### config.mk
export PLATFORM = asap7
export DESIGN_NAME = fetch_queue
export DESIGN_NICKNAME = d
export VERILOG_FILES = /design/src/rtl/fetch_queue.sv
export SDC_FILE = /design/constraint.sdc
export NUM_CORES = 1
export LEC_CHECK = 0
export BUFFER_PORTS_ARGS = -buffer_cell BUFx2_ASAP7_75t_R
export CAP_MARGIN = 25
export CORE_UTILIZATION = 64
export CORNER = WC
export CTS_BUF_LIST = BUFx4_ASAP7_75t_R BUFx8_ASAP7_75t_R BUFx16f_ASAP7_75t_R
export DETAILED_ROUTE_END_ITERATION = 10
export PLACE_DENSITY = 0.95
export SLEW_MARGIN = 20
export SYNTH_ARGS = -nofsm -noshare
export SYNTH_HDL_FRONTEND = slang
export SYNTH_SLANG_ARGS = --single-unit
### constraint.sdc
# times in ps, capacitances in fF
create_clock -name clk -period 660 [get_ports clk]
set_input_delay 66 -clock clk [delete_from_list [all_inputs] [get_ports clk]]
set_output_delay 66 -clock clk [all_outputs]
set_load 3 [all_outputs]
### src/rtl/fetch_queue.sv
// Instruction fetch front-end: owns the fetch PC, issues ROM reads and buffers
// {pc, word} pairs in a small FIFO that feeds decode through a valid/ready handshake.
module fetch_queue #(
    parameter int unsigned            ADDR_W   = 12,
    parameter int unsigned            DEPTH    = 4,
    parameter logic [ADDR_W-1:0]      RESET_PC = '0
) (
    input  logic                      clk,
    input  logic                      nRst,
    output logic [ADDR_W-1:0]         imemAddr,
    output logic                      imemEn,
    input  logic [31:0]               imemData,
    input  logic                      redirect,
    input  logic [ADDR_W-1:0]         redirectPc,
    output logic                      instrValid,
    input  logic                      instrReady,
    output logic [31:0]               instrOut,
    output logic [ADDR_W-1:0]         instrPc,
    output logic [$clog2(DEPTH):0]    fifoLevel
);
    localparam int unsigned PTR_W = $clog2(DEPTH);
    localparam int unsigned CNT_W = PTR_W + 1;

    logic [ADDR_W-1:0] fetch_pc_q, fetch_pc_d;
    logic [ADDR_W-1:0] inflight_pc_q, inflight_pc_d;
    logic              inflight_q, inflight_d;
    logic [CNT_W-1:0]  count_q, count_d;
    logic [PTR_W-1:0]  rd_ptr_q, rd_ptr_d;
    logic [PTR_W-1:0]  wr_ptr_q, wr_ptr_d;

    logic [ADDR_W-1:0] pc_mem   [DEPTH];
    logic [31:0]       word_mem [DEPTH];

    logic push, pop, empty;

    // Credit counts the in-flight word as occupied, so the FIFO can never overflow.
    assign imemEn     = nRst && !redirect &&
                        ((count_q + CNT_W'(inflight_q)) < CNT_W'(DEPTH));
    assign imemAddr   = fetch_pc_q;
    assign empty      = (count_q == '0);
    assign instrValid = !empty && !redirect;
    assign push       = inflight_q && !redirect;
    assign pop        = instrValid && instrReady;
    assign instrOut   = empty ? '0 : word_mem[rd_ptr_q];
    assign instrPc    = empty ? '0 : pc_mem[rd_ptr_q];
    assign fifoLevel  = count_q;

    always_comb begin
        fetch_pc_d    = fetch_pc_q;
        inflight_pc_d = inflight_pc_q;
        inflight_d    = imemEn;
        count_d       = count_q;
        rd_ptr_d      = rd_ptr_q;
        wr_ptr_d      = wr_ptr_q;
        if (redirect) begin
            // Flush everything, including the word the ROM returns this cycle.
            fetch_pc_d = redirectPc;
            inflight_d = 1'b0;
            count_d    = '0;
            rd_ptr_d   = '0;
            wr_ptr_d   = '0;
        end else begin
            if (imemEn) begin
                fetch_pc_d    = fetch_pc_q + ADDR_W'(1);
                inflight_pc_d = fetch_pc_q;
            end
            if (push) wr_ptr_d = wr_ptr_q + PTR_W'(1);
            if (pop)  rd_ptr_d = rd_ptr_q + PTR_W'(1);
            case ({push, pop})
                2'b10:   count_d = count_q + CNT_W'(1);
                2'b01:   count_d = count_q - CNT_W'(1);
                default: count_d = count_q;
            endcase
        end
    end

    always_ff @(posedge clk or negedge nRst) begin
        if (!nRst) begin
            fetch_pc_q    <= RESET_PC;
            inflight_pc_q <= '0;
            inflight_q    <= 1'b0;
            count_q       <= '0;
            rd_ptr_q      <= '0;
            wr_ptr_q      <= '0;
        end else begin
            fetch_pc_q    <= fetch_pc_d;
            inflight_pc_q <= inflight_pc_d;
            inflight_q    <= inflight_d;
            count_q       <= count_d;
            rd_ptr_q      <= rd_ptr_d;
            wr_ptr_q      <= wr_ptr_d;
        end
    end

    // Storage carries no reset; entries are only observed while count is non-zero.
    always_ff @(posedge clk) begin
        if (push) begin
            pc_mem[wr_ptr_q]   <= inflight_pc_q;
            word_mem[wr_ptr_q] <= imemData;
        end
    end
endmodule

==> impl_metrics.json, run 1 <==
{
  "path_cells": "BUFx8 > NAND2x1 > OA211x2 > OA21x2 > BUFx2",
  "timing.reg2reg.setup_slack_ps": 170,
  "m2_length_um": 955,
  "ys_types": 32,
  "drtAntennaViolNets": 0,
  "finalHoldViolCount": 0,
  "start_util": 0.652,
  "clkLatencyLatePin_ps": 138,
  "slew_violations": 0,
  "wl_per_cell_um": 2.04,
  "r2r-start": "fifoLevel[0]",
  "final_common_cell": "BUFx2",
  "slowest_stage": "DFFASRHQNx1",
  "final_area_um2": 161,
  "rows": 54,
  "clk_pin_slew_worst_paths_ps": 24,
  "place.gp.congestion": 0.545,
  "grt_max_degree": 89,
  "numCtsBuffers": 25,
  "critPathRequiredTime_ps": 594,
  "setup_viol": 0,
  "crit_end": "instrPc[8]",
  "drt-initial-drc-count": 280,
  "final_cell_mix": "BUFx2 (203), DFFHQNx1 (176), AO21x1 (140)",
  "fmax_mhz": 1560,
  "maxCapViolCount": 0,
  "tightestPinTransition_ps": 245,
  "startpoint_type": "flop",
  "final_cells": 1401,
  "vdd_drop_max_v": 0.00241,
  "outcome": "finished clean",
  "clock-root-buffer": "BUFx4",
  "syn_area_um2": 141,
  "cts-htree-levels": 1,
  "grt_usage": 0.121,
  "finalClockSkew_ps": 10.5,
  "ios": 109,
  "synth_seq_area_share": 0.451,
  "yosys_warnings": 1,
  "end_kind": "primary output",
  "p_leak_uw": 1.99,
  "reg2reg_to": "inflight_pc_q[2]",
  "critPathMaxStageDelay_ps": 128,
  "die_h_um": 16.8,
  "period_minus_slack_ps": 640,
  "grt.overflow.total": 0,
  "avgViaCountPerCell": 7.28,
  "antenna_cells": 0,
  "rsz0062_at_grt": "false",
  "grt_pass1_vias": 9607,
  "arrival_ps": 574,
  "core-area_um2": 216,
  "fin_nets": 1328,
  "top_layer_used": "M5",
  "cts_tree": "done",
  "layout-drive-gt1-share": 0.418,
  "ys_top_cells_by_area": "DFFHQNx1 (36%), AO21x1 (8.7%), DFFASRHQNx1 (8.6%), NAND2x1 (7.7%), OA211x2 (7.4%)",
  "numPortBuffers": 108,
  "hp-class": "in2reg",
  "cts_setup_buffers": 0,
  "dp_hpwl_mm": 1.71,
  "dp.cells": 1276,
  "worstSetupStartpoint": "rd_ptr_q[0]",
  "synth_top_area_frac": 0.365,
  "yosysTopAreaCell": "DFFHQNx1",
  "worstSetupPathType": "reg2out",
  "clock_path_buffers": 3,
  "route.m3.wl_mm": 1.45,
  "dpl_cell_area_um2": 149,
  "hold_ws_ps": 9.01,
  "maxSlewHeadroom": 0.235,
  "num_vias": 10200,
  "die_area_um2": 283,
  "wirelength_mm": 2.86,
  "clock_sink_count": 208,
  "grt_pass1_wl_mm": 4.59,
  "final_util": 0.748,
  "tns_ps": 0,
  "rr_worst_depth": 5,
  "synth_cells": 1087,
  "syn_to_final_growth_pct": 14.6,
  "routed-wl-m4_um": 386,
  "power_density_nw_per_um2": 5670,
  "avgSynthCellArea_um2": 0.129,
  "min_period_over_period": 0.969,
  "die_w_um": 16.8,
  "cp_max_fo": 88,
  "ys_ff_latch": 208,
  "drtPass1Iterations": 4,
  "drc": 0,
  "hold_depth": 4
}
-- report_power, final --
part | internal, µW | switching, µW | total (µW)
Combinational | 140 | 126 | 267
Sequential | 378 | 39.6 | 418
Clock | 130 | 100 | 230
-- kinds of logic (layout without fill, tap and decap cells) --
logic type	count (synthesis)	in the layout	synth area share
AND/OR/NAND/NOR	328	328	0.206
other	1	32	0.000311
buffers and inverters	190	365	0.0774
XOR/XNOR	10	10	0.0116
AO/OA/AOI/OAI	350	350	0.254
flip-flops	208	208	0.451
-- area by class of cell --
| cell class | instances | area, µm² |
|---|---|---|
| Tie cell | 32 | 1.40 |
| Fill cell | 925 | 54.4 |
| Clock inverter | 6 | 0.365 |
| Tap cell | 108 | 3.15 |
| Timing Repair Buffer | 213 | 16.0 |
| Clock buffer | 34 | 5.66 |
| Multi-Input combinational cell | 688 | 66.3 |
| Sequential cell | 208 | 63.5 |
| Inverter | 112 | 4.94 |
-- cell usage after synthesis, drive strengths merged --
library cell  number
TIEHI              1
OR3                9
OR2                6
AO32               6
BUF               78
AND3              10
AND2              96
NOR2              70
AND4               2
DFFASRHQN         32
XOR2               2
XNOR2              8
NAND2            125
OAI21              2
DFFHQN           176
OA21              80
OA211             89
AOI211             1
OR4                8
AO21             143
OR5                1
INV              112
NAND3              1
AOI21             27
AO222              2
-- state kept, by name (all words and copies together) (netlist names) --
register,flops
rd_ptr_q,2
pc_mem,48
fifoLevel,3
inflight_pc_q,12
imemAddr,12
inflight_q,1
wr_ptr_q,2
word_mem,128
-- metrics by stage --
step | setup WS (ps) | total power [µW]
finish | 20.4 | 915
global route | 1.78 | 940
CTS | 28.8 | 912
detailed placement | 179 | 683
global placement | 189 | 678
floorplan | 252 | 635
-- critical path, delay by kind of cell, from the launching register on --
family / cells / cell delay [ps]
simple gates: 1 / 26
flops: 1 / 128
buf+inv: 2 / 129
compound gates: 2 / 102
-- how the worst min path moves through the flow --
stage                         from      endpoint
floorplan                     nRst  fifoLevel[0]
detailed placement    pc_mem[2][9]  pc_mem[2][9]
global placement      pc_mem[2][8]  pc_mem[2][8]
finish               redirectPc[7]   imemAddr[7]
CTS                     instrReady  fifoLevel[2]
global route        redirectPc[10]  imemAddr[10]
-- routing by layer --
metal,global-route usage,vias to the layer above
M7,0,-
M5,0.0209,0
M6,0,0
M3,0.259,756
M2,0.278,5440
M1,-,3933
M4,0.0284,77
-- timing repair --
| item | 4_1_cts | 5_1_grt |
|---|---|---|
| hold buffers | 83 | 2 |
| setup endpoints to repair | 0 | 9 |
| hold endpoints to repair | 154 | 2 |
| resized for setup | 0 | 1 |
No activity file was read; power rests on OpenSTA's default activity.
==> run 2, diff against run 1 <==
Settings changed: ABC_CLOCK_PERIOD_IN_PS set to 660, CORE_ASPECT_RATIO set to 0.5, HOLD_SLACK_MARGIN set to 2.0.
==> impl_metrics.json, run 2 (synthesis gave the netlist of run 1 again) <==
{
  "outcome": "finished clean",
  "slew_violations": 0,
  "critPathMaxStageDelay_ps": 142,
  "dp_hpwl_mm": 1.72,
  "final_cell_mix": "BUFx2 (205), DFFHQNx1 (176), AO21x1 (140)",
  "die_h_um": 12.5,
  "pwr-share-seq": 0.454,
  "m2_length_um": 974,
  "regMostFlops": "word_mem",
  "drt-initial-drc-count": 212,
  "arrival_ps": 579,
  "finalClockSkew_ps": 11.7,
  "critPathRequiredTime_ps": 594,
  "cts-htree-levels": 1,
  "start_util": 0.656,
  "fin_nets": 1327,
  "p_leak_uw": 1.99,
  "power_density_nw_per_um2": 5720,
  "n_fill_cell": 928,
  "worstSetupPathType": "reg2out",
  "r2r-start": "inflight_q",
  "core-area_um2": 214,
  "ios": 109,
  "tightestPinTransition_ps": 245,
  "critPathBufInv": 2,
  "vdd_drop_max_v": 0.00274,
  "power.total_uw": 918,
  "largest_reg_flops": 128,
  "cp.depth": 5,
  "multi_input_area_um2": 66.6,
  "layout-drive-gt1-share": 0.419,
  "maxSlewHeadroom": 0.235,
  "startpoint_type": "flop",
  "slowest_stage": "DFFASRHQNx1",
  "rr_worst_depth": 5,
  "cts_tree": "done",
  "grt.overflow.total": 0,
  "drtPass1Iterations": 4,
  "hp-start": "redirectPc[7]",
  "drc": 0,
  "clock_path_buffers": 3,
  "dp.cells": 1243,
  "comb_power_share": 0.292,
  "wl_per_cell_um": 2.09,
  "grt_max_degree": 93,
  "cp_top_family": "flip-flops",
  "grt_pass1_wl_mm": 4.56,
  "clock_sink_count": 208,
  "clkLatencyLatePin_ps": 138,
  "setup_viol": 0,
  "numCtsBuffers": 23,
  "drtAntennaViolNets": 0,
  "path_cells": "OR3x1 > XNOR2x1 > NAND2x2 > INVx3 > BUFx2",
  "period_minus_slack_ps": 645,
  "fmax_mhz": 1550,
  "hold_depth": 4,
  "final_util": 0.749,
  "grt_usage": 0.120,
  "end_kind": "primary output",
  "p_int_uw": 650,
  "routed-wl-m4_um": 340,
  "die_area_um2": 287,
  "p_sw_uw": 266,
  "rows": 38,
  "wirelength_mm": 2.86,
  "clk_pin_slew_worst_paths_ps": 25,
  "antenna_cells": 0,
  "numPortBuffers": 108,
  "finalHoldViolCount": 0,
  "clock-root-buffer": "BUFx4",
  "avgViaCountPerCell": 7.43,
  "hp-class": "in2reg",
  "switching_share": 0.290,
  "top_regs": "word_mem (128), pc_mem (48)",
  "syn_to_final_growth_pct": 14.1,
  "min_period_over_period": 0.977,
  "route.m3.wl_mm": 1.45,
  "place.gp.congestion": 0.562,
  "final_common_cell": "BUFx2",
  "clkPwrFrac": 0.254,
  "tns_ps": 0,
  "die_w_um": 23.0,
  "worstSetupStartpoint": "fifoLevel[0]",
  "cp_max_fo": 14,
  "num_vias": 10200,
  "grt_pass1_vias": 9666,
  "maxCapViolCount": 0,
  "regArea_um2": 63.5,
  "final_cells": 1372
}
run 2: changes by cell type in the layout (fill, tap and decap cells not counted):
cell,previous run,this run
NAND3x2,0,1
BUFx5,4,2
INVx2,6,4
NAND2x1,124,125
BUFx16f,1,0
NAND3x1,1,0
BUFx4,6,9
BUFx2,203,205
INVx3,2,3
BUFx3,3,4
run 2: timing repair:
item	4_1_cts	5_1_grt
gates resized for setup	0	1
hold buffers	85	1
endpoints found under the hold margin	149	1
setup endpoints to repair	1	18
setup buffers	0	0
pin swaps	1	1
cloned	1	0
run 2: area by class of cell:
class / count / area share
multi-input cells: 689 / 0.415
clock inverters: 5 / 0.00200
well taps: 76 / 0.0138
flip-flops and latches: 208 / 0.395
repair buffers: 213 / 0.0985
tie cells: 32 / 0.00872
clock buffers: 37 / 0.0362
inverters: 112 / 0.0308
run 2: final timing paths:
path	to	slack, ps
worst max-delay path	imemEn	15
worst min-delay path	imemAddr[7]	8
worst max register to register	word_mem[0][20]	141
worst min register to register	pc_mem[2][8]	80
max in group asynchronous	wr_ptr_q[0]	548
min in group asynchronous	imemAddr[6]	27
run 2: per-stage QoR:
step                      cell area [µm²]  setup slack, ps  hold WS (ps)
after floorplan                       142              252          37.8
after global placement                148              136          72.0
after detailed placement              148              125          72.4
after CTS                             160             19.2          4.79
after global routing                  161           -0.640          2.68
final                                 161             15.4          7.60
run 2: worst reg2reg max path: stages, from the launching register on:
cell and delay (ps):
DFFASRHQNx1 137, NOR2x1 47, AND3x1 107, BUFx6f 101
NOR2x1 75, AO21x1 43
run 2: power by group through the flow:
stage	Sequential (µW)	Combinational, µW	Clock [µW]
floorplan	419	215	0
detailed placement	425	258	0
CTS	416	267	233
global placement	424	254	0
global route	420	281	242
finish	417	268	233
run 2: per-layer routing:
layer,share of wire,global-route usage
M5,0.033,0.0222
M4,0.12,0.0254
M2,0.34,0.271
M3,0.51,0.261
M6,0,0
M7,0,0
==> run 3, diff against run 2 <==
Settings changed: BUFFER_PORTS_ARGS -buffer_cell BUFx2_ASAP7_75t_R to -buffer_cell BUFx3_ASAP7_75t_R.
==> impl_metrics.json, run 3 (synthesis gave the netlist of run 1 again) <==
{
  "syn_to_final_growth_pct": 15.2,
  "worstSetupPathType": "reg2out",
  "slew_violations": 0,
  "avgViaCountPerCell": 7.42,
  "hold_depth": 4,
  "startpoint_type": "flop",
  "drc": 0,
  "regMostFlops": "word_mem",
  "vdd_drop_max_v": 0.00237,
  "tns_ps": 0,
  "p_leak_uw": 2.06,
  "die_h_um": 12.5,
  "cp.depth": 4,
  "die_area_um2": 287,
  "antenna_cells": 0,
  "drtAntennaViolNets": 0,
  "place.gp.congestion": 0.551,
  "comb_power_share": 0.309,
  "cp_top_family": "flip-flops",
  "grt_max_degree": 77,
  "p_sw_uw": 262,
  "clock_path_buffers": 3,
  "pwr-share-seq": 0.460,
  "clock_sink_count": 208,
  "final_common_cell": "DFFHQNx1",
  "post_cts_resized": 0,
  "clk_pin_slew_worst_paths_ps": 25,
  "slowest_stage": "DFFASRHQNx1",
  "grt_usage": 0.120,
  "wirelength_mm": 2.83,
  "finalClockSkew_ps": 8.88,
  "top_regs": "word_mem (128), pc_mem (48)",
  "rows": 38,
  "die_w_um": 23.0,
  "fin_nets": 1338,
  "end_kind": "primary output",
  "cts-htree-levels": 1,
  "num_vias": 10200,
  "ios": 109,
  "cts_setup_buffers": 0,
  "cp_max_fo": 38,
  "maxCapViolCount": 0,
  "hold_ws_ps": 10.3,
  "tightestPinTransition_ps": 240,
  "regArea_um2": 63.5,
  "n_fill_cell": 1006,
  "grt.overflow.total": 0,
  "wl_per_cell_um": 2.05,
  "clock-root-buffer": "BUFx4",
  "rsz0062_at_grt": "false",
  "maxSlewHeadroom": 0.250,
  "p_int_uw": 641,
  "numPortBuffers": 108,
  "grt_pass1_wl_mm": 4.56,
  "setup_viol": 0,
  "layout-drive-gt1-share": 0.421,
  "critPathBufInv": 2,
  "clkPwrFrac": 0.231,
  "numCtsBuffers": 22,
  "fmax_mhz": 1570,
  "arrival_ps": 571,
  "power_density_nw_per_um2": 5580,
  "critPathMaxStageDelay_ps": 139,
  "drt-initial-drc-count": 265,
  "min_period_over_period": 0.965,
  "dp_hpwl_mm": 1.70,
  "switching_share": 0.289,
  "period_minus_slack_ps": 637,
  "hp-class": "in2reg",
  "finalHoldViolCount": 0,
  "outcome": "finished clean",
  "grt_pass1_vias": 9645,
  "multi_input_area_um2": 66.4,
  "drtPass1Iterations": 4,
  "core-area_um2": 214,
  "start_util": 0.656,
  "critPathRequiredTime_ps": 594,
  "cts_tree": "done",
  "path_cells": "NAND3x1 > BUFx5 > OA21x2 > BUFx3",
  "final_cell_mix": "DFFHQNx1 (176), AO21x1 (140), NAND2x1 (125)",
  "clkLatencyLatePin_ps": 137,
  "rr_worst_depth": 6,
  "largest_reg_flops": 128
}
[run 3: changes by cell type in the layout (fill, tap and decap cells not counted), moves of 2 or more]
cell    before  now
BUFx10       0    2
BUFx2      205  109
BUFx3        4  109
BUFx4        9   13
BUFx5        2    4
BUFx8       28   21
INVx3        3    1
[run 3: layout make-up]
| class | count | share of cell area |
|---|---|---|
| clock inverters | 4 | 0.00135 |
| tie cells | 32 | 0.00863 |
| well taps | 76 | 0.0137 |
| repair buffers | 225 | 0.114 |
| clock buffers | 34 | 0.0308 |
| multi-input cells | 689 | 0.410 |
| flip-flops and latches | 208 | 0.391 |
| inverters | 112 | 0.0305 |
[run 3: worst register-to-register path: cells and delay by family (launching register included)]
family | cells | stage delay, ps
compound gates | 1 | 38
buf+inv | 2 | 164
flops | 1 | 105
simple gates | 3 | 209
[run 3: worst paths after layout]
path / start / end / slack [ps]
min: imemData[3] / word_mem[1][3] / 10
min reg2reg: pc_mem[0][4] / pc_mem[0][4] / 80
max in group asynchronous: nRst / inflight_pc_q[3] / 585
min in group asynchronous: nRst / imemAddr[10] / 21
max: fifoLevel[2] / instrOut[15] / 23
max reg2reg: inflight_q / word_mem[2][10] / 134
[run 3: layer usage]
layer / routed length [µm] / vias up / part of all wire / track usage
M1: - / 3954 / - / -
M3: 1450 / 685 / 0.51 / 0.262
M6: 0 / 2 / 0 / 0
M7: 0 / - / 0 / 0
M4: 302 / 103 / 0.11 / 0.0292
M2: 984 / 5500 / 0.35 / 0.267
M5: 98 / 2 / 0.035 / 0.0240
[run 3: timing repair]
item,in CTS,in global routing
setup endpoints to repair,1,0
hold endpoints to repair,174,12
hold buffers,86,12
[run 3: metrics by stage]
step	area (µm²)	utilization	setup WS [ps]	power (µW)	instances
after floorplan	142	-	252	635	1118
after global placement	149	0.696	141	687	1241
after detailed placement	149	0.696	132	693	1241
after CTS	161	0.750	25.6	901	1366
after global routing	162	0.756	1.44	932	1380
final	162	0.756	22.8	905	1380
[run 3: power by group through the flow]
stage | clock, µW | combinational (µW) | sequential, µW
2_1_floorplan | 0 | 215 | 419
3_3_place_gp | 0 | 263 | 424
3_5_place_dp | 0 | 268 | 425
4_1_cts | 209 | 276 | 416
5_1_grt | 220 | 293 | 419
6_report | 209 | 280 | 416
